`src/rtl/multi_trip_math.sv`:
```
// Multi-channel trip timer: captures per-channel trip counts from a common start, then
// computes a saturated sum of squares X and its integer square root Y.
module multi_trip_math #(
    parameter int unsigned   NCH     = 2,
    parameter int unsigned   CW      = 16,
    parameter logic [CW-1:0] TIMEOUT = {CW{1'b1}}
) (
    input  logic              CLK,
    input  logic              RST,
    input  logic              startSequence,
    input  logic              mode,
    input  logic [NCH-1:0]    tripped,
    output logic              complete,
    output logic              busy,
    output logic              timed_out,
    output logic [NCH-1:0]    trip_mask,
    output logic [2*CW-1:0]   X,
    output logic [CW-1:0]     Y
);
    localparam int unsigned   IW       = (NCH > 1) ? $clog2(NCH) : 1;
    localparam int unsigned   BW       = $clog2(CW + 1);
    localparam logic [IW-1:0] LAST_CH  = IW'(NCH - 1);
    localparam logic [BW-1:0] LAST_BIT = BW'(CW - 1);

    typedef enum logic [2:0] {StIdle, StArm, StAccum, StSqrt, StDone} state_e;

    state_e          state;
    logic [CW-1:0]   counter;
    logic [CW-1:0]   cnt [NCH];
    logic            mode_q;
    logic [IW-1:0]   ch_idx;
    logic [2*CW-1:0] acc;
    logic [2*CW-1:0] rad;
    logic [CW:0]     rem;
    logic [CW-1:0]   root;
    logic [BW-1:0]   bit_idx;

    logic [NCH-1:0]  new_trip;
    logic [NCH-1:0]  mask_next;
    logic [CW-1:0]   sel;
    logic [CW-1:0]   term;
    logic [2*CW-1:0] sq;
    logic [2*CW:0]   sum;
    logic [2*CW-1:0] acc_next;
    logic [CW+2:0]   trial;
    logic [CW+2:0]   test;
    logic            fits;
    logic [CW:0]     rem_next;
    logic [CW-1:0]   root_next;

    always_comb begin
        new_trip  = tripped & ~trip_mask;
        mask_next = trip_mask | new_trip;

        sel = cnt[ch_idx];
        if (!mode_q) begin
            term = sel;
        end else if (sel >= cnt[0]) begin
            term = sel - cnt[0];
        end else begin
            term = cnt[0] - sel;
        end
        sq       = {{CW{1'b0}}, term} * {{CW{1'b0}}, term};
        sum      = {1'b0, acc} + {1'b0, sq};
        acc_next = sum[2*CW] ? {(2*CW){1'b1}} : sum[2*CW-1:0];

        // Restoring root step: bring down two radicand bits, try subtracting 4*root+1.
        trial     = {rem, rad[2*CW-1 -: 2]};
        test      = {1'b0, root, 2'b01};
        fits      = (trial >= test);
        rem_next  = fits ? (CW+1)'(trial - test) : (CW+1)'(trial);
        root_next = {root[CW-2:0], fits};
    end

    always_ff @(posedge CLK or negedge RST) begin
        if (!RST) begin
            state     <= StIdle;
            counter   <= '0;
            for (int i = 0; i < NCH; i++) cnt[i] <= '0;
            mode_q    <= 1'b0;
            ch_idx    <= '0;
            acc       <= '0;
            rad       <= '0;
            rem       <= '0;
            root      <= '0;
            bit_idx   <= '0;
            complete  <= 1'b0;
            busy      <= 1'b0;
            timed_out <= 1'b0;
            trip_mask <= '0;
            X         <= '0;
            Y         <= '0;
        end else begin
            unique case (state)
                StIdle, StDone: begin
                    if (startSequence) begin
                        state     <= StArm;
                        mode_q    <= mode;
                        counter   <= '0;
                        for (int i = 0; i < NCH; i++) cnt[i] <= '0;
                        trip_mask <= '0;
                        timed_out <= 1'b0;
                        complete  <= 1'b0;
                        busy      <= 1'b1;
                        acc       <= '0;
                        ch_idx    <= '0;
                    end
                end
                StArm: begin
                    for (int i = 0; i < NCH; i++) begin
                        if (new_trip[i]) cnt[i] <= counter;
                    end
                    trip_mask <= mask_next;
                    counter   <= counter + CW'(1);
                    // A trip landing on the timeout cycle closes the channel normally.
                    if (&mask_next) begin
                        state <= StAccum;
                    end else if (counter == TIMEOUT) begin
                        for (int i = 0; i < NCH; i++) begin
                            if (!mask_next[i]) cnt[i] <= TIMEOUT;
                        end
                        timed_out <= 1'b1;
                        state     <= StAccum;
                    end
                end
                StAccum: begin
                    acc    <= acc_next;
                    ch_idx <= ch_idx + IW'(1);
                    if (ch_idx == LAST_CH) begin
                        rad     <= acc_next;
                        rem     <= '0;
                        root    <= '0;
                        bit_idx <= '0;
                        state   <= StSqrt;
                    end
                end
                StSqrt: begin
                    rad     <= rad << 2;
                    rem     <= rem_next;
                    root    <= root_next;
                    bit_idx <= bit_idx + BW'(1);
                    if (bit_idx == LAST_BIT) begin
                        X        <= acc;
                        Y        <= root_next;
                        complete <= 1'b1;
                        busy     <= 1'b0;
                        state    <= StDone;
                    end
                end
                default: state <= StIdle;
            endcase
        end
    end
endmodule
```
`config.mk`:
```
export PLATFORM = asap7
export DESIGN_NAME = multi_trip_math
export DESIGN_NICKNAME = d
export VERILOG_FILES = /design/src/rtl/multi_trip_math.sv
export SDC_FILE = /design/constraint.sdc
export NUM_CORES = 1
export LEC_CHECK = 0
export BUFFER_PORTS_ARGS = -buffer_cell BUFx2_ASAP7_75t_R
export CORE_ASPECT_RATIO = 0.8
export CORE_MARGIN = 1
export CORE_UTILIZATION = 35
export CORNER = BC
export DETAILED_ROUTE_END_ITERATION = 8
export GPL_TIMING_DRIVEN = 0
export PLACE_DENSITY = 0.56
export SLEW_MARGIN = 25
export SYNTH_ARGS = -nofsm -noshare
export SYNTH_HDL_FRONTEND = slang
export SYNTH_SLANG_ARGS = --single-unit
```
`constraint.sdc`:
```
# times in ps, capacitances in fF
create_clock -name CLK -period 1060 [get_ports CLK]
set_clock_uncertainty 15 [all_clocks]
set_input_delay 0 -clock CLK [delete_from_list [all_inputs] [get_ports CLK]]
set_output_delay 0 -clock CLK [all_outputs]
set_load 1 [all_outputs]
```
`asap7_excerpts/config.mk`:
```
# From asap7/config.mk (excerpt)
# The design's config.mk overrides what is set with ?=.
export DONT_USE_CELLS          = *x1p*_ASAP7* *xp*_ASAP7*
export DONT_USE_CELLS          += SDF* ICG*
export IO_PLACER_H             ?= M4
export IO_PLACER_V             ?= M5
export MIN_ROUTING_LAYER       ?= M2
export MIN_CLK_ROUTING_LAYER   ?= M4
export MAX_ROUTING_LAYER       ?= M7
```
`asap7_excerpts/tech.lef`:
```
# From asap7/lef/asap7_tech_1x_201209.lef (excerpt)
LAYER M1
  TYPE ROUTING ;
  DIRECTION VERTICAL ;
  PITCH 0.036 ;
  WIDTH 0.018 ;
END M1
LAYER M2
  TYPE ROUTING ;
  DIRECTION HORIZONTAL ;
  WIDTH 0.018 ;
  PITCH 0.045 0.036 ;
END M2
LAYER M3
  TYPE ROUTING ;
  DIRECTION VERTICAL ;
  PITCH 0.036 ;
  WIDTH 0.018 ;
END M3
LAYER M4
  TYPE ROUTING ;
  DIRECTION HORIZONTAL ;
  PITCH 0.048 ;
  WIDTH 0.024 ;
END M4
LAYER M5
  TYPE ROUTING ;
  DIRECTION VERTICAL ;
  PITCH 0.048 ;
  WIDTH 0.024 ;
END M5
LAYER M6
  TYPE ROUTING ;
  DIRECTION HORIZONTAL ;
  PITCH 0.064 ;
  WIDTH 0.032 ;
END M6
LAYER M7
  TYPE ROUTING ;
  DIRECTION VERTICAL ;
  PITCH 0.064 ;
  WIDTH 0.032 ;
  TYPE ROUTING ;
  DIRECTION VERTICAL ;
END M7
# From asap7/lef/asap7sc7p5t_28_R_1x_220121a.lef (excerpt)
SITE asap7sc7p5t
  CLASS CORE ;
  SIZE 0.054 BY 0.270 ;
END asap7sc7p5t
```
`asap7_excerpts/setRC.tcl`:
```
# From asap7/setRC.tcl (excerpt)
# kohm/um and fF/um, for estimates until the routed wires are extracted.
set_layer_rc -layer M2 -resistance 4.62311E-02 -capacitance 1.84542E-01
set_layer_rc -layer M3 -resistance 3.63251E-02 -capacitance 1.53955E-01
set_layer_rc -layer M4 -resistance 2.03083E-02 -capacitance 1.89434E-01
set_layer_rc -layer M5 -resistance 1.93005E-02 -capacitance 1.71593E-01
set_layer_rc -layer M6 -resistance 1.18619E-02 -capacitance 1.76146E-01
set_layer_rc -layer M7 -resistance 1.25311E-02 -capacitance 1.47030E-01
set_wire_rc -signal -resistance 3.23151E-02 -capacitance 1.73323E-01
set_wire_rc -clock -resistance 5.13971E-02 -capacitance 1.44549E-01
```
`asap7_excerpts/cells.lib`:
```
/* Parts of the Liberty data used for synthesis and timing (excerpt, values as in the source). It
   holds, for a selection of cell families, the type with the most instances after synthesis of the
   first run. Some cells of the worst setup path after layout of the first run are included. Delay
   tables are given for some arcs of that path, cut to the rows and columns near its slews and
   loads. Of an arc's conditions, only those that set its delay on the path are kept. The other
   tables are samples, cut to their first index points. All files have the units and conditions of
   the first. Everything else is left out. */
/* asap7/lib/NLDM/asap7sc7p5t_AO_RVT_FF_nldm_211120.lib.gz */
library (asap7sc7p5t_AO_RVT_FF_nldm_211120) {
  delay_model : table_lookup;
  capacitive_load_unit (1,ff);
  leakage_power_unit : "1pW";
  time_unit : "1ps";
  voltage_unit : "1V";
  nom_temperature : 0;
  nom_voltage : 0.77;
  operating_conditions (PVT_0P77V_0C) {
    process : 1;
    temperature : 0;
    voltage : 0.77;
  }
  lu_table_template (delay_template_7x7_x1) {
    variable_1 : input_net_transition;
    variable_2 : total_output_net_capacitance;
  }
  cell (AO222x2_ASAP7_75t_R) {
    area : 0.17496;
    pin (Y) {
      direction : output;
      function : "(A1 * A2) + (B1 * B2) + (C1 * C2)";
      max_capacitance : 92.16;
      timing () {
        related_pin : "B2";
        timing_sense : positive_unate;
        timing_type : combinational;
        when : "(A1 * !A2 * B1 * !C1 * !C2)";
        cell_rise (delay_template_7x7_x1) {
          index_1 ("20, 40");
          index_2 ("1.44, 2.88, 5.76");
          values ( \
            "21.8198, 24.5852, 29.2159", \
            "24.996, 27.7928, 32.4719" \
          );
        }
      }
    }
    pin (A1) {
      direction : input;
      capacitance : 0.612009;
      rise_capacitance : 0.604263;
      fall_capacitance : 0.612009;
    }
    pin (A2) {
      direction : input;
      capacitance : 0.577875;
      rise_capacitance : 0.577875;
      fall_capacitance : 0.577731;
    }
    pin (B1) {
      direction : input;
      capacitance : 0.608173;
      rise_capacitance : 0.601094;
      fall_capacitance : 0.608173;
    }
    pin (B2) {
      direction : input;
      capacitance : 0.561761;
      rise_capacitance : 0.561761;
      fall_capacitance : 0.56087;
    }
    pin (C1) {
      direction : input;
      capacitance : 0.652363;
      rise_capacitance : 0.652363;
      fall_capacitance : 0.652259;
    }
    pin (C2) {
      direction : input;
      capacitance : 0.609353;
      rise_capacitance : 0.609353;
      fall_capacitance : 0.602179;
    }
  }
}
/* asap7/lib/NLDM/asap7sc7p5t_INVBUF_RVT_FF_nldm_220122.lib.gz */
library (asap7sc7p5t_INVBUF_RVT_FF_nldm_211120) {
  lu_table_template (delay_template_7x7_x1) {
    variable_1 : input_net_transition;
    variable_2 : total_output_net_capacitance;
  }
  cell (INVx1_ASAP7_75t_R) {
    area : 0.04374;
    leakage_power () {
      value : 32.6162;
    }
    pin (Y) {
      direction : output;
      function : "!A";
      max_capacitance : 46.08;
    }
    pin (A) {
      direction : input;
      capacitance : 0.683716;
      rise_capacitance : 0.683678;
      fall_capacitance : 0.683716;
    }
  }
  cell (INVx2_ASAP7_75t_R) {
    area : 0.05832;
    pin (Y) {
      direction : output;
      function : "!A";
      max_capacitance : 92.16;
      timing () {
        related_pin : "A";
        timing_sense : negative_unate;
        timing_type : combinational;
        cell_rise (delay_template_7x7_x1) {
          index_1 ("10, 20");
          index_2 ("2.88, 5.76, 11.52");
          values ( \
            "8.52927, 12.3304, 19.9639", \
            "11.2629, 15.8389, 23.4689" \
          );
        }
      }
    }
    pin (A) {
      direction : input;
      capacitance : 1.32045;
      rise_capacitance : 1.31949;
      fall_capacitance : 1.32045;
    }
  }
}
/* asap7/lib/NLDM/asap7sc7p5t_SIMPLE_RVT_FF_nldm_211120.lib.gz */
library (asap7sc7p5t_SIMPLE_RVT_FF_nldm_250407) {
  lu_table_template (delay_template_7x7) {
    variable_1 : input_net_transition;
    variable_2 : total_output_net_capacitance;
  }
  power_lut_template (power_template_7x7) {
    variable_1 : input_transition_time;
    variable_2 : total_output_net_capacitance;
  }
  cell (AND2x2_ASAP7_75t_R) {
    area : 0.08748;
    cell_leakage_power : 91.3895;
    leakage_power () {
      value : 91.3895;
    }
    pin (Y) {
      direction : output;
      function : "(A * B)";
      max_capacitance : 92.16;
    }
    pin (A) {
      direction : input;
      capacitance : 0.565527;
      rise_capacitance : 0.565527;
      fall_capacitance : 0.554236;
    }
    pin (B) {
      direction : input;
      capacitance : 0.577011;
      rise_capacitance : 0.576139;
      fall_capacitance : 0.577011;
    }
  }
  cell (AND3x1_ASAP7_75t_R) {
    area : 0.08748;
    pin (Y) {
      direction : output;
      function : "(A * B * C)";
      max_capacitance : 46.08;
      timing () {
        related_pin : "A";
        timing_sense : positive_unate;
        timing_type : combinational;
        cell_fall (delay_template_7x7) {
          index_1 ("10, 20");
          index_2 ("0.72, 1.44");
          values ( \
            "11.8677, 13.7837", \
            "14.2767, 16.2625" \
          );
        }
      }
    }
    pin (A) {
      direction : input;
      capacitance : 0.653322;
      rise_capacitance : 0.652422;
      fall_capacitance : 0.653322;
    }
    pin (B) {
      direction : input;
      capacitance : 0.612447;
      rise_capacitance : 0.612447;
      fall_capacitance : 0.601276;
    }
    pin (C) {
      direction : input;
      capacitance : 0.645417;
      rise_capacitance : 0.645417;
      fall_capacitance : 0.633478;
    }
  }
  cell (NAND2x1_ASAP7_75t_R) {
    area : 0.08748;
    cell_leakage_power : 73.0228;
    leakage_power () {
      value : 73.0228;
    }
    pin (Y) {
      direction : output;
      function : "(!A) + (!B)";
      max_capacitance : 46.08;
    }
    pin (A) {
      direction : input;
      capacitance : 1.07898;
      rise_capacitance : 1.07898;
      fall_capacitance : 1.04531;
    }
    pin (B) {
      direction : input;
      capacitance : 1.08055;
      rise_capacitance : 1.07894;
      fall_capacitance : 1.08055;
    }
  }
  cell (OR5x1_ASAP7_75t_R) {
    area : 0.11664;
    pin (Y) {
      direction : output;
      function : "(A) + (B) + (C) + (D) + (E)";
      max_capacitance : 46.08;
      timing () {
        related_pin : "B";
        timing_sense : positive_unate;
        timing_type : combinational;
        cell_fall (delay_template_7x7) {
          index_1 ("20, 40");
          index_2 ("1.44, 2.88, 5.76");
          values ( \
            "33.8186, 38.9584, 47.469", \
            "37.9151, 43.0967, 51.6327" \
          );
        }
      }
    }
    pin (A) {
      direction : input;
      capacitance : 0.56734;
      rise_capacitance : 0.56734;
      fall_capacitance : 0.565436;
    }
    pin (B) {
      direction : input;
      capacitance : 0.522478;
      rise_capacitance : 0.511084;
      fall_capacitance : 0.522478;
    }
    pin (C) {
      direction : input;
      capacitance : 0.520474;
      rise_capacitance : 0.508527;
      fall_capacitance : 0.520474;
    }
    pin (D) {
      direction : input;
      capacitance : 0.52088;
      rise_capacitance : 0.508005;
      fall_capacitance : 0.52088;
    }
    pin (E) {
      direction : input;
      capacitance : 0.561649;
      rise_capacitance : 0.547954;
      fall_capacitance : 0.561649;
    }
  }
  cell (XNOR2x2_ASAP7_75t_R) {
    area : 0.16038;
    cell_leakage_power : 154.365;
    leakage_power () {
      value : 154.365;
    }
    pin (Y) {
      direction : output;
      function : "(A * B) + (!A * !B)";
      max_capacitance : 92.16;
      internal_power () {
        related_pin : "B";
        rise_power (power_template_7x7) {
          index_1 ("5, 10, 20");
          index_2 ("1.44, 2.88, 5.76");
          values ( \
            "1.28126, 1.30148, 1.31864", \
            "1.26902, 1.28803, 1.30624", \
            "1.2616, 1.28099, 1.29937" \
          );
        }
      }
    }
    pin (A) {
      direction : input;
      capacitance : 1.08224;
      rise_capacitance : 1.07583;
      fall_capacitance : 1.08224;
    }
    pin (B) {
      direction : input;
      capacitance : 1.01434;
      rise_capacitance : 1.01434;
      fall_capacitance : 0.918217;
    }
  }
}
/* asap7/lib/NLDM/asap7sc7p5t_SEQ_RVT_FF_nldm_220123.lib */
library (asap7sc7p5t_SEQ_RVT_FF_nldm_220123) {
  power_lut_template (passive_power_template_7x1) {
    variable_1 : input_transition_time;
  }
  cell (DFFASRHQNx1_ASAP7_75t_R) {
    area : 0.37908;
    leakage_power () {
      value : 190.671;
    }
    pin (QN) {
      direction : output;
      function : "IQN";
      max_capacitance : 46.08;
    }
    pin (CLK) {
      direction : input;
      capacitance : 0.503152;
      rise_capacitance : 0.503152;
      fall_capacitance : 0.502958;
      internal_power () {
        when : "(!D * !RESETN * !SETN * !QN)";
        rise_power (passive_power_template_7x1) {
          index_1 ("5, 10");
          values ( \
            "0.3345, 0.32966" \
          );
        }
      }
    }
    pin (D) {
      direction : input;
      capacitance : 0.623429;
      rise_capacitance : 0.623429;
      fall_capacitance : 0.620511;
    }
    pin (RESETN) {
      direction : input;
      capacitance : 0.802909;
      rise_capacitance : 0.802909;
      fall_capacitance : 0.800303;
    }
    pin (SETN) {
      direction : input;
      capacitance : 1.16446;
      rise_capacitance : 1.16211;
      fall_capacitance : 1.16446;
    }
    ff (IQN,IQNN) {
      clear : "!SETN";
      clocked_on : "CLK";
      next_state : "!D";
      preset : "!RESETN";
    }
  }
}
```
# == Yosys cells after proc, flatten, opt, wreduce, memory -nomap -nowiden ==
# Cells that the tools add are included.
# totals
reg_bits,208
inputBits,6
out_inout_bits,53
wordCells,103
# op_classes
addsub,7
multipliers,1
magnitude_cmp,3
n_eq_ne,12
n_mux,44
bitwise_logic,4
n_reduce_logical,15
# op_table
operator,n
one-hot mux 32 bit (2 select lines),3
two-way mux 16 bit,11
two-way mux 32 bit,5
one-hot mux 16 bit (2 select lines),2
two-way mux 17 bit,2
one-hot mux 17 bit (2 select lines),1
adder 32 x 32 -> 33 bit,1
multiplier 16 x 16 -> 32 bit,1
subtractor 16 bit,2
greater-or-equal comparator 19 x 18 -> 1 bit,1
subtractor 17 bit,1
adder 16 x 1 -> 16 bit (second input constant),1
equality test 16 bit (second input constant),1
greater-or-equal comparator 16 bit,1
two-way mux 3 bit,5
one-hot mux 3 bit (4 select lines),1
AND reduction 2 bit,6
inequality test 2 bit (second input constant),5
one-hot mux 5 bit (2 select lines),1
one-hot mux 1 bit (2 select lines),4
AND reduction 4 bit,2
nonzero test 2 bit,4
equality test 3 x 2 -> 1 bit (second input constant),2
two-way mux 1 bit,6
17 further kinds,17

# == Logic depth before layout (Yosys ltp) ==
# Gate-level depths: netlist of the first run.
# depth
ltp_word,12
mapped_depth,52
mapped_depth_nobuf,44

# == Worst setup path after synthesis of the first run ==
# No wires, ideal clock.
# synth_timing
kind,register -> register
start,reg ch_idx
end,reg rad[9]
setup_ps,14.5
arrival_time_ps,1189.6
required_time_ps,1030.5
path_slack_ps,-159.1
path_stages_with_launch,50
n_path_buf,8
synth_period_minus_slack_ps,1219.1
cell_sequence,DFFASRHQNx1 > BUFx6f > BUFx3 > BUFx3 > BUFx3 > AND2x2 > AO21x1 > INVx1 > FAx1 > AO21x1 > AO21x1 > AO21x2 > AO21x2 > NAND2x1 > BUFx3 > OA211x2 > AO211x2 > XNOR2x2 > [14 not listed] > MAJx2 > MAJx2 > OA21x2 > OR4x1 > AO22x1 > OAI21x1 > AO222x2 > AO222x2 > AND2x2 > OA33x2 > AOI221x1 > OR5x1 > MAJx3 > AND2x4 > BUFx6f > AND2x2 > OA222x2 > INVx2
# synth_via
elab_chain_cells,12
word_cells_on_any_way,16
# synth_lines
item,line,source
from (decl),31,logic [IW-1:0] ch_idx;
from (signal assigned),128,ch_idx <= ch_idx + IW'(1);
NOT 1 -> 2 bit (implied by the code),55,sel = cnt[ch_idx];
two-way mux 16 bit (implied by the code) (3 in a row),55,
"subtractor 16 bit, or another cell as far along",61,term = cnt[0] - sel;
two-way mux 16 bit,58,end else if (sel >= cnt[0]) begin
two-way mux 16 bit,56,if (!mode_q) begin
multiplier 16 x 16 -> 32 bit,63,"sq = {{CW{1'b0}}, term} * {{CW{1'b0}}, term};"
adder 32 x 32 -> 33 bit,64,"sum = {1'b0, acc} + {1'b0, sq};"
two-way mux 32 bit,65,acc_next = sum[2*CW] ? {(2*CW){1'b1}} : sum[2*CW-1:0];
two-way mux 32 bit,129,if (ch_idx == LAST_CH) begin
one-hot mux 32 bit (2 select lines),94,unique case (state)
to (signal assigned),130,rad <= acc_next;
to (signal assigned),138,rad <= rad << 2;
to (decl),33,logic [2*CW-1:0] rad;
# Parallel ways exist; a longest one is shown, timed or not. The select of a mux whose other input is x is not followed.
# A chain may end at the register's enable or synchronous reset.

# == Worst setup path after layout of the first run ==
# layout_timing
start,reg ch_idx
end,reg acc[25]
# layout_via
elab_chain_cells,11
word_cells_on_any_way,13
# layout_lines
item,line,source
NOT 1 -> 2 bit (implied by the code) *,55,
two-way mux 16 bit (implied by the code) * (3 in a row),55,
"subtractor 16 bit, or another cell as far along",61,
two-way mux 16 bit,58,
two-way mux 16 bit *,56,
multiplier 16 x 16 -> 32 bit *,63,
adder 32 x 32 -> 33 bit *,64,
two-way mux 32 bit *,65,
one-hot mux 32 bit (2 select lines) *,94,
to (signal assigned),127,acc <= acc_next;
to (decl),32,logic [2*CW-1:0] acc;
# Mark *: on every way between the ends. The rest lies on a longest branch, timed or not. The select of a mux whose other input is x is not followed.

# == The excerpt's cells in the synthesized netlist of the first run ==
# synth_cell_usage
cell,n,area_um2
INVx1,368,16.096
DFFASRHQNx1,208,78.849
NAND2x1,166,14.522
AND2x2,161,14.084
XNOR2x2,156,25.019
AND3x1,64,5.599
OR5x1,3,0.350
INVx2,3,0.175
AO222x2,2,0.350
types not in the excerpt (44),1204,150.364
total,2335,305.407

# == Worst setup path after layout of the first run, arc by arc ==
# With extracted wires. A load is pins plus wire; the timer also models wire resistance, so a delay can differ from the table's value at that load.
# layout_path_start
kind,register -> register
launch_clk_at_ps,64.5
# layout_arcs
cell,pins,edge_in_out,input_wire_delay_ps,input_transition_ps,load_cap_fF,cell_delay_ps
DFFASRHQNx1,CLK->QN,rise->fall,0.0,13.7,2.89,49.1
BUFx6f,A->Y,fall->fall,0.6,27.4,3.50,18.4
BUFx12f,A->Y,fall->fall,0.3,7.2,5.27,12.5
BUFx12f,A->Y,fall->fall,1.7,8.1,3.46,12.5
AND2x4,A->Y,fall->fall,0.7,5.7,0.70,12.8
AO21x2,B->Y,fall->fall,0.0,6.8,2.19,19.8
INVx2,A->Y,fall->rise,0.2,11.0,3.56,9.6
FAx1,CI->CON,rise->fall,0.2,13.3,2.08,19.1
AO21x1,B->Y,fall->fall,0.2,38.4,0.63,20.9
AO21x1,A1->Y,fall->fall,0.0,7.3,2.12,18.7
AO21x2,A1->Y,fall->fall,0.3,14.3,3.24,23.1
AO21x2,A2->Y,fall->fall,0.4,12.9,5.41,24.6
[29 not listed],--,--,--,--,--,--
AO222x2,B2->Y,rise->rise,0.9,24.7,1.89,23.3
AO222x2,C1->Y,rise->rise,0.4,11.7,1.26,19.5
AND2x4,B->Y,rise->rise,0.1,9.4,1.40,14.0
OA33x2,A2->Y,rise->rise,0.1,6.0,3.16,22.3
AOI221x1,B2->Y,rise->fall,0.8,15.0,1.86,16.6
OR5x1,B->Y,fall->fall,0.4,28.1,2.15,37.9
MAJx3,C->Y,fall->fall,0.3,19.7,2.84,27.6
AND2x4,A->Y,fall->fall,0.3,11.6,8.36,19.7
BUFx12f,A->Y,fall->fall,1.8,16.1,10.23,16.1
AND3x1,A->Y,fall->fall,1.2,10.7,1.29,13.5
AOI21x1,A2->Y,fall->rise,0.1,8.9,2.67,13.4
AO32x2,A2->Y,rise->rise,0.5,21.4,0.71,22.7
# layout_path_end
arrival_time_ps,1166.7
required_time_ps,1094.8
path_slack_ps,-71.9

==> results of run 1 <==
-- flip-flops by register name (all words and copies together) (netlist names), 2 cells and up --
signal and cells:
cnt 32, X 32, Y 16, trip_mask 2
state 3, acc 32, bit_idx 5, root 16
rad 32, rem 17, counter 16
-- metal layers --
metal  global-route usage  vias up  share of wire
M7                      0        -              0
M6                      0        0        0.00013
M5                0.00808        2          0.011
M4                 0.0192       89           0.10
M3                  0.182     1434           0.47
M2                  0.251    13500           0.42
M1                      -     8056              -
-- final timing paths --
kind / cells after the start / slack, ps / start / endpoint
max reg2reg: 50 / -72 / ch_idx / acc[25]
min: 8 / 6 / tripped[1] / trip_mask[1]
min in group asynchronous: 8 / 8 / RST / rad[29]
max: 50 / -72 / ch_idx / acc[25]
min reg2reg: 1 / 24 / timed_out / timed_out
max in group asynchronous: 9 / 945 / RST / rad[22]
-- layout make-up --
cell class	count	area, um^2	share of cell area
clock buffers	19	4.93	0.0141
clock inverters	5	1.18	0.00337
repair buffers	216	19.2	0.0549
well taps	243	7.09	0.0202
flip-flops and latches	208	78.8	0.225
inverters	371	16.3	0.0466
plain buffers	146	13.3	0.0379
multi-input cells	1607	200	0.572
tie cells	208	9.10	0.0260
-- logic make-up (layout without fill, tap and decap cells) --
family / Yosys count / in the layout / share of synthesized area
AOI/OAI and AO/OA: 560 / 561 / 0.217
DFF: 208 / 208 / 0.258
other: 1 / 208 / 0.000143
and+or+nand+nor: 571 / 571 / 0.171
xor gates and xnor gates: 222 / 222 / 0.117
buffers and inverters: 520 / 757 / 0.0922
adders and majority gates: 253 / 253 / 0.144
-- what timing repair did --
item	CTS	global route
endpoints found under the hold margin	257	0
pin swaps	70	45
gates cloned	2	0
hold buffers	33	0
setup endpoints to repair	64	64
setup buffers	86	34
-- placed cells by master, fill, tap and decap left out, types with 6 or more instances in the layout --
cell type	count
AO21x1_ASAP7_75t_R	115
OR2x2_ASAP7_75t_R	29
DFFASRHQNx1_ASAP7_75t_R	208
BUFx16f_ASAP7_75t_R	15
AOI21x1_ASAP7_75t_R	28
OAI21x1_ASAP7_75t_R	58
AOI22x1_ASAP7_75t_R	9
BUFx6f_ASAP7_75t_R	27
AO32x1_ASAP7_75t_R	39
MAJx2_ASAP7_75t_R	103
BUFx3_ASAP7_75t_R	121
AND2x4_ASAP7_75t_R	10
FAx1_ASAP7_75t_R	149
AND2x2_ASAP7_75t_R	154
OAI22x1_ASAP7_75t_R	80
OA211x2_ASAP7_75t_R	26
BUFx2_ASAP7_75t_R	200
TIEHIx1_ASAP7_75t_R	208
NAND2x2_ASAP7_75t_R	10
NOR2x1_ASAP7_75t_R	51
AO221x1_ASAP7_75t_R	11
AO22x1_ASAP7_75t_R	7
XOR2x2_ASAP7_75t_R	62
BUFx12f_ASAP7_75t_R	6
NAND2x1_ASAP7_75t_R	158
AO21x2_ASAP7_75t_R	6
OA222x2_ASAP7_75t_R	20
AND3x1_ASAP7_75t_R	61
OA21x2_ASAP7_75t_R	127
NAND3x1_ASAP7_75t_R	14
INVx1_ASAP7_75t_R	366
XNOR2x2_ASAP7_75t_R	156
OR3x1_ASAP7_75t_R	38
OR4x1_ASAP7_75t_R	13
AND4x1_ASAP7_75t_R	16
-- critical path: cells and delay by family, from the launching register on --
| kind | cells | cell delay [ps] |
|---|---|---|
| AO/OA/AOI/OAI | 18 | 354 |
| adder cells (fa/ha/maj) | 8 | 235 |
| AND/OR/NAND/NOR | 11 | 211 |
| buffers and inverters | 11 | 169 |
| XOR/XNOR | 2 | 63 |
| flip-flops | 1 | 49 |
-- metrics by stage --
| stage | power [mW] | instances | utilization | TNS, ps |
|---|---|---|---|---|
| 2_1_floorplan | 3.13 | 2542 | - | -4468 |
| 3_3_place_gp | 3.49 | 2843 | 0.379 | -13217 |
| 3_5_place_dp | 3.51 | 2845 | 0.379 | -13207 |
| 4_1_cts | 4.02 | 2987 | 0.400 | -3648 |
| 5_1_grt | 4.26 | 3023 | 0.405 | -5538 |
| 6_report | 4.12 | 3023 | 0.405 | -3757 |
-- power by group through the flow --
stage	clock network (mW)	logic [mW]	registers (mW)
4_1_cts	0.257	3.32	0.447
3_3_place_gp	0	3.04	0.454
5_1_grt	0.266	3.55	0.450
6_report	0.254	3.41	0.447
2_1_floorplan	0	2.70	0.437
3_5_place_dp	0	3.06	0.453
==> parameters.txt, run 1 <==
Parameter                              Value

Synthesis
  Area share of the largest cell type after synthesis    0.258
  Summed instance area of the synthesized netlist    305 um^2
  Most common cell in the synthesized netlist    INVx1_ASAP7_75t_R
  Number of warnings reported in the yosys synthesis log    1
  Portion of the post-synthesis area used by sequential elements    0.258
  Number of instances in the synthesized netlist    2335
  Cell type with the largest total area after synthesis    DFFASRHQNx1_ASAP7_75t_R
  #FFs+latches synth    208
  Leading register cell type out of synthesis    DFFASRHQNx1_ASAP7_75t_R
  Cell types with the largest area share after synthesis    DFFASRHQNx1_ASAP7_75t_R 26%, FAx1_ASAP7_75t_R 10%, XNOR2x2_ASAP7_75t_R 8.2%
  Post-Synthesis Mean Instance Area    0.131 um^2
  Count of unique library cells instantiated by Yosys    53
  Share of synthesized flip-flops with an asynchronous set or reset    1.00
  Top cells by instance count after synthesis    368 x INVx1_ASAP7_75t_R, 208 x DFFASRHQNx1_ASAP7_75t_R, 166 x NAND2x1_ASAP7_75t_R

GRT
  Global-route usage over all layers    0.0944
  Via count of the first global-routing pass    20600
  Wire length of the first global-routing pass    11900 um
  Remaining global-route overflow    0
  Maximum number of pins on one net before global-route repair    72

Placement
  Final weighted congestion in routability-driven placement    0.594
  IO buf count    58
  Area post-placement    328 um^2
  Post-DP HPWL    6020 um
  Pre-CTS worst setup slack    -236 ps

Status
  Violations in the final reports    setup timing
  Outcome    finished with violations

Clock network
  Root Driver    BUFx8_ASAP7_75t_R
  Maximum level of the CTS H-tree    1
  Clock insertion delay at the later pin of the skew report    68 ps
  CTS Sinks    208
  Number of CTS-inserted buffers    14
  Clock transition time at the flip-flop clock pins of the worst setup and hold paths    14 ps
  Clock tree from TritonCTS    built
  Max Root-Sink Buffers    3

Power and ir drop
  Cell Int Power    2.15 mW
  Clock network fraction of total power    0.062
  Portion of total power attributed to sequential cells    0.109
  Sw Share    0.476
  Power density over cell area    11800 nW/um^2
  Peak VDD IR    4.85 mV
  Total leakage power    234 nW
  Logic pwr share    0.830
  Net Sw Power    1.96 mW

Routing
  Routed Wire Length    7890 um
  M3 Routed Length    3680 um
  Number of vias after detailed routing    23100
  Iter 0 DRT Violations    507
  Total iterations of the first detailed-routing run    4
  Routed wire length per instance    2.61 um
  Via density per instance    7.64
  DRC violations left    0
  Number of nets with antenna violations after routing    0
  Post-route M2 wirelength    3300 um
  WL M4    825 um

Critical path
  Slowest cell on the critical path    DFFASRHQNx1_ASAP7_75t_R
  CP peak stage delay    49 ps
  Startpoint class of the critical path    flip-flop
  Crit-path max FO    9
  Most Frequent Cell on Critical Path    FAx1_ASAP7_75t_R
  Category of the critical setup timing path    reg -> reg
  Worst endpoint data arrival time    1167 ps
  Element type at the critical path end    flip-flop
  Data required time of the worst path    1095 ps

Finish
  Number of nets in the layout    2927
  Layout-stage area growth over the synthesis result    14.6%
  Ant. Diodes    0
  Ratio of cells with drive above 1 in the final layout    0.405
  Count of filler cells inserted in the layout    4317
  Post-route design area    350 um^2

Job
  Max-Cap Viols    0

STA
  Final Setup Violations    64
  Maximum clock rate    883 MHz
  Final slew viol count    0
  Least-Margin Pin Slew    187 ps
  Max-slew headroom    0.417
  Min Tclk post-route    1132 ps
  Crit share post-route    1.07
  Post-route worst hold slack    6.38 ps
  RSZ-0062 raised after global routing    true
  Least setup slack across all paths after layout    -71.9 ps
  Number of hold violations in the final report    0

Floorplan
  Total die area    995 um^2
  Row cnt    97
  Width of the chip    35.0 um
  Placeable core region    864 um^2
  Starting Density    0.353
  Height of the die    28.4 um
  Number of I/O pins    59

Hold path
  Type of the worst min-delay path    in -> reg
No activity file was read; power rests on OpenSTA's default activity.
==> run 2, diff against run 1 <==
--- a/config.mk
+++ b/config.mk
@@ -6,7 +6,6 @@
 export NUM_CORES = 1
 export LEC_CHECK = 0
 export BUFFER_PORTS_ARGS = -buffer_cell BUFx2_ASAP7_75t_R
-export CORE_ASPECT_RATIO = 0.8
 export CORE_MARGIN = 1
 export CORE_UTILIZATION = 35
 export CORNER = BC
==> run 2 against run 1 <==
Compared with the run above:
- the run still ends with setup timing unresolved
- register-to-register slack gained 17 ps
- critical path depth decreased by 4
- global-route usage down 0.40 points
- cell count grew 1.0%
- routed wire length is 4.0% lower
- first-iteration DRC count increased by 15%
- fmax rose by 1.6%
- largest cell class unchanged
- via count decreased by 3.1%
- power increased by 0.28%
- sequential share of layout area about the same
- cell area grew 0.17%
==> parameters.txt, run 2 (synthesis results as in run 1) <==
Parameter                              Value

Status
  Outcome    finished with violations
  Violations in the final reports    setup timing

Routing
  Number of vias after detailed routing    22400
  Routed wire length per instance    2.48 um
  DRC violations left    0
  Number of nets with antenna violations after routing    0
  WL M4    503 um
  Via density per instance    7.33
  Post-route M2 wirelength    2800 um
  Routed Wire Length    7580 um
  Iter 0 DRT Violations    581
  M3 Routed Length    4120 um
  Total iterations of the first detailed-routing run    6

Critical path
  Data required time of the worst path    1096 ps
  Worst endpoint data arrival time    1150 ps
  Startpoint class of the critical path    flip-flop
  R2R depth    46
  Crit path buffers/inverters    8
  Slowest cell on the critical path    FAx1_ASAP7_75t_R
  Category of the critical setup timing path    reg -> reg
  Source of the worst register-to-register timing path    ch_idx
  R2R Path End    acc[25]
  Worst reg2reg setup slack    -55 ps
  Element type at the critical path end    flip-flop
  CP peak stage delay    58 ps
  Crit-path max FO    7
  Most Frequent Cell on Critical Path    FAx1_ASAP7_75t_R
  Cell type group with the largest total delay on the critical path    compound AO/OA/AOI/OAI gates

Finish
  Number of nets in the layout    2927
  Fin util    0.404
  Leading cell type in the layout, fill and taps excluded    INVx1_ASAP7_75t_R
  Ant. Diodes    0
  Layout-stage area growth over the synthesis result    14.8%
  Non-filler instance count after layout    3054
  Highest-count cells in the layout ignoring fill and taps    364 x INVx1_ASAP7_75t_R, 208 x DFFASRHQNx1_ASAP7_75t_R, 208 x TIEHIx1_ASAP7_75t_R, 201 x BUFx2_ASAP7_75t_R, 162 x NAND2x1_ASAP7_75t_R
  Count of filler cells inserted in the layout    4328
  Ratio of cells with drive above 1 in the final layout    0.407

Floorplan
  Height of the die    31.5 um
  Total die area    995 um^2
  Number of I/O pins    59
  Width of the chip    31.5 um
  Starting Density    0.352
  Placeable core region    868 um^2
  Row cnt    109

Clock network
  Root Driver    BUFx8_ASAP7_75t_R
  Max Root-Sink Buffers    3
  CTS Sinks    208
  Clock tree from TritonCTS    built
  Maximum level of the CTS H-tree    1
  Number of CTS-inserted buffers    15
  Clock transition time at the flip-flop clock pins of the worst setup and hold paths    13 ps
  Clock insertion delay at the later pin of the skew report    68 ps

Placement
  Final weighted congestion in routability-driven placement    0.573
  IO buf count    58
  # placed instances    2876
  Post-DP HPWL    5960 um

GRT
  Maximum number of pins on one net before global-route repair    68
  Global-route usage over all layers    0.0904
  Via count of the first global-routing pass    20700
  Remaining global-route overflow    0
  Wire length of the first global-routing pass    11500 um

STA
  Max-slew headroom    0.459
  Maximum clock rate    897 MHz
  Least-Margin Pin Slew    173 ps
  Number of hold violations in the final report    0
  RSZ-0062 raised after global routing    true
  Least setup slack across all paths after layout    -54.5 ps
  Min Tclk post-route    1115 ps
  Crit share post-route    1.05
  Final sum of negative setup slack    -2547 ps
  Post-route worst hold slack    10.7 ps
  Final Setup Violations    62
  Final slew viol count    0

Hold path
  Type of the worst min-delay path    in -> async

Job
  Max-Cap Viols    0

Power and ir drop
  Total power consumption of the routed design    4.13 mW
  Total leakage power    233 nW
  Peak VDD IR    4.48 mV
  Power density over cell area    11800 nW/um^2
run 2: cell count changes in the layout (fill, tap and decap cells not counted), moves of 3 or more:
cell / before / now
BUFx3_ASAP7_75t_R: 121 / 118
NOR2x1_ASAP7_75t_R: 51 / 48
NAND2x1_ASAP7_75t_R: 158 / 162
NOR2x2_ASAP7_75t_R: 2 / 5
BUFx4f_ASAP7_75t_R: 5 / 9
NAND2x2_ASAP7_75t_R: 10 / 6
run 2: worst max path at each step:
stage,startpoint,to,cells past startpoint
2_1_floorplan,ch_idx,acc[25],48
3_3_place_gp,ch_idx,acc[25],46
3_5_place_dp,ch_idx,acc[25],46
4_1_cts,ch_idx,acc[25],46
5_1_grt,ch_idx,acc[25],48
6_report,ch_idx,acc[25],46
run 2: per-stage QoR:
step	area [um^2]	setup WS, ps
after floorplan	316	-96.4
after detailed placement	329	-225
after global routing	351	-82.0
after CTS	348	-52.0
final	351	-54.5
after global placement	328	-219
run 2: layer usage:
metal  vias up  part of all wire  GRT usage
M3        1012              0.54      0.207
M5           0             0.020     0.0123
M2       13200              0.37      0.205
M4         110             0.066     0.0108
M6           0                 0          0
M7           -                 0          0
M1        8054                 -          -
run 2: layout make-up:
class                           count  area, um^2  area share
Buffer                            146        13.2      0.0376
Clock buffer                       20        5.32      0.0152
Clock inverter                      6       0.948     0.00270
Inverter                          371        16.4      0.0467
Multi-Input combinational cell   1607         200       0.571
Sequential cell                   208        78.8       0.225
Tap cell                          273        7.96      0.0227
Tie cell                          208        9.10      0.0260
Timing Repair Buffer              215        18.8      0.0537
run 2: what timing repair did:
| item | in CTS | in global routing |
|---|---|---|
| endpoints found under the setup margin | 64 | 64 |
| endpoints found under the hold margin | 255 | 0 |
| gates resized for setup | 51 | 14 |
| pin swaps | 74 | 24 |
| hold buffers | 36 | 0 |
| gates cloned | 2 | 0 |
| setup buffers | 97 | 20 |
run 2: where the power goes:
group / internal [mW] / switching [mW] / total [mW]
sequential: 0.365 / 0.0801 / 0.445
combinational: 1.68 / 1.73 / 3.41
clock: 0.146 / 0.125 / 0.271
run 2: worst register-to-register path: cells and delay by family (launching register included):
| family | cells | stage delay (ps) |
|---|---|---|
| AOI/OAI and AO/OA | 19 | 386 |
| adders and majority gates | 7 | 266 |
| buffers and inverters | 8 | 115 |
| xor gates and xnor gates | 3 | 84 |
| and+or+nand+nor | 9 | 180 |
| DFF | 1 | 51 |
==> run 3, diff against run 2 <==
--- a/config.mk
+++ b/config.mk
@@ -11,7 +11,7 @@
 export CORNER = BC
 export DETAILED_ROUTE_END_ITERATION = 8
 export GPL_TIMING_DRIVEN = 0
-export PLACE_DENSITY = 0.56
+export PLACE_DENSITY = 0.54
 export SLEW_MARGIN = 25
 export SYNTH_ARGS = -nofsm -noshare
 export SYNTH_HDL_FRONTEND = slang
==> constraint.sdc (replaced) <==
# times in ps, capacitances in fF
create_clock -name CLK -period 1427 [get_ports CLK]
set_clock_uncertainty 15 [all_clocks]
set_input_delay 0 -clock CLK [delete_from_list [all_inputs] [get_ports CLK]]
set_output_delay 0 -clock CLK [all_outputs]
set_load 1 [all_outputs]
==> run 3 against run 2 <==
Compared with the run above:
- the flow now finishes without violations
- largest cell class unchanged
- largest power group unchanged
- power decreased by 33%
- routed wire length decreased by 0.95%
- critical endpoint is now acc[21]
- flip-flop and latch count unchanged
- first-iteration DRC count decreased by 24%
- critical path type unchanged
- fmax decreased by 18%
==> parameters.txt, run 3 (synthesis results as in run 1) <==
Parameter                              Value

Status
  Outcome    completed

Critical path
  Element type at the critical path end    flip-flop
  Data required time of the worst path    1460 ps
  Crit-path max FO    10
  Slowest cell on the critical path    DFFASRHQNx1_ASAP7_75t_R
  Startpoint class of the critical path    flip-flop
  Crit. Startpoint    ch_idx
  Worst endpoint data arrival time    1399 ps
  Most Frequent Cell on Critical Path    FAx1_ASAP7_75t_R
  CP peak stage delay    64 ps
  Source of the worst register-to-register timing path    ch_idx
  Category of the critical setup timing path    reg -> reg

Floorplan
  Total die area    995 um^2
  Number of I/O pins    59
  Starting Density    0.352
  Row cnt    109
  Height of the die    31.5 um
  Width of the chip    31.5 um
  Placeable core region    868 um^2

Power and ir drop
  Clock network fraction of total power    0.066
  Logic pwr share    0.813
  Cell Int Power    1.39 mW
  Peak VDD IR    2.80 mV
  Net Sw Power    1.37 mW
  Portion of total power attributed to sequential cells    0.120
  Sw Share    0.497
  Total leakage power    214 nW
  Power density over cell area    8230 nW/um^2

Finish
  Fin util    0.387
  Post-route design area    335 um^2
  Layout-stage area growth over the synthesis result    9.82%
  Ratio of cells with drive above 1 in the final layout    0.371
  Ant. Diodes    0
  Leading cell type in the layout, fill and taps excluded    INVx1_ASAP7_75t_R
  Non-filler instance count after layout    2933
  Count of filler cells inserted in the layout    4296
  Number of nets in the layout    2807
  Highest-count cells in the layout ignoring fill and taps    368 x INVx1_ASAP7_75t_R, 217 x BUFx2_ASAP7_75t_R, 208 x DFFASRHQNx1_ASAP7_75t_R, 208 x TIEHIx1_ASAP7_75t_R, 166 x NAND2x1_ASAP7_75t_R

Clock network
  Max Root-Sink Buffers    3
  CTS Sinks    208
  Clock transition time at the flip-flop clock pins of the worst setup and hold paths    14 ps
  PostCTS Resize Cnt    0
  Number of CTS-inserted buffers    14
  Clock insertion delay at the later pin of the skew report    68 ps
  Clock tree from TritonCTS    built
  Maximum level of the CTS H-tree    1
  Root Driver    BUFx8_ASAP7_75t_R

Routing
  Number of vias after detailed routing    21900
  DRC violations left    0
  Routed wire length per instance    2.56 um
  Total iterations of the first detailed-routing run    4
  Iter 0 DRT Violations    440
  Via density per instance    7.46
  Routed Wire Length    7510 um
  Number of nets with antenna violations after routing    0

GRT
  Wire length of the first global-routing pass    11400 um
  Remaining global-route overflow    0
  Global-route usage over all layers    0.0897
  Maximum number of pins on one net before global-route repair    69
  Via count of the first global-routing pass    20100

STA
  Final Setup Violations    0
  Final sum of negative setup slack    0 ps
  Max-slew headroom    0.425
  RSZ-0062 raised after global routing    false
  Min Tclk post-route    1366 ps
  Least-Margin Pin Slew    184 ps
  Maximum clock rate    732 MHz
  Post-route worst hold slack    6.86 ps
  Final slew viol count    0
  Number of hold violations in the final report    0
  Crit share post-route    0.957

Hold path
  Type of the worst min-delay path    in -> reg
  Hold Startpoint    tripped[1]

Placement
  Area post-placement    328 um^2
  Final weighted congestion in routability-driven placement    0.574
  Post-DP HPWL    6040 um
  # placed instances    2876
  IO buf count    58

Job
  Max-Cap Viols    0
## run 3: cell count changes in the layout (fill, tap and decap cells not counted), moves of 9 or more
cell                change
BUFx3_ASAP7_75t_R     -108
AND2x4_ASAP7_75t_R      -9
AND2x2_ASAP7_75t_R      +9
BUFx6f_ASAP7_75t_R     -16
BUFx2_ASAP7_75t_R      +16
## run 3: power groups by stage
stage	clock network (mW)	registers (mW)	logic, mW
floorplan	0	0.325	1.98
global placement	0	0.338	2.22
detailed placement	0	0.337	2.24
CTS	0.186	0.333	2.25
global route	0.193	0.337	2.34
finish	0.183	0.332	2.24
## run 3: per-layer routing
layer	GRT usage	vias to the layer above	wire [um]
M7	0	-	0
M5	0.00996	3	114
M2	0.205	13000	2870
M3	0.202	961	4050
M1	-	7815	-
M6	0	0	3
M4	0.0147	91	466
## run 3: worst max-delay path, delay by kind of cell (launching register included)
kind / cells / cell delay, ps
and+or+nand+nor: 7 / 179
DFF: 1 / 64
xor gates and xnor gates: 2 / 59
AOI/OAI and AO/OA: 18 / 383
buffers and inverters: 12 / 273
adders and majority gates: 9 / 345
## run 3: area by class of cell
type,instances,area [um^2],area share
Tap cell,273,7.96,0.0237
Clock inverter,6,0.554,0.00165
Buffer,149,11.9,0.0354
Multi-Input combinational cell,1606,198,0.591
Inverter,371,16.3,0.0485
Clock buffer,18,4.75,0.0142
Sequential cell,208,78.8,0.235
Tie cell,208,9.10,0.0271
Timing Repair Buffer,94,7.67,0.0229
## run 3: worst paths after layout
| path | end | slack, ps | cells past startpoint |
|---|---|---|---|
| min reg2reg | rad[0] | 24 | 1 |
| min | trip_mask[1] | 7 | 8 |
| max | acc[21] | 61 | 48 |
| max reg2reg | acc[21] | 61 | 48 |
| min in group asynchronous | X[26] | 9 | 8 |
| max in group asynchronous | cnt[8] | 1252 | 9 |
## run 3: repair_timing
item                      CTS  global route
hold buffers               33             0
setup buffers               0             0
hold endpoints to repair  202             0
## run 3: metrics by stage
stage | setup WS [ps] | total power [mW]
2_1_floorplan | 208 | 2.31
3_3_place_gp | 83.8 | 2.56
3_5_place_dp | 79.5 | 2.58
4_1_cts | 72.5 | 2.77
5_1_grt | 26.2 | 2.87
6_report | 61.2 | 2.76
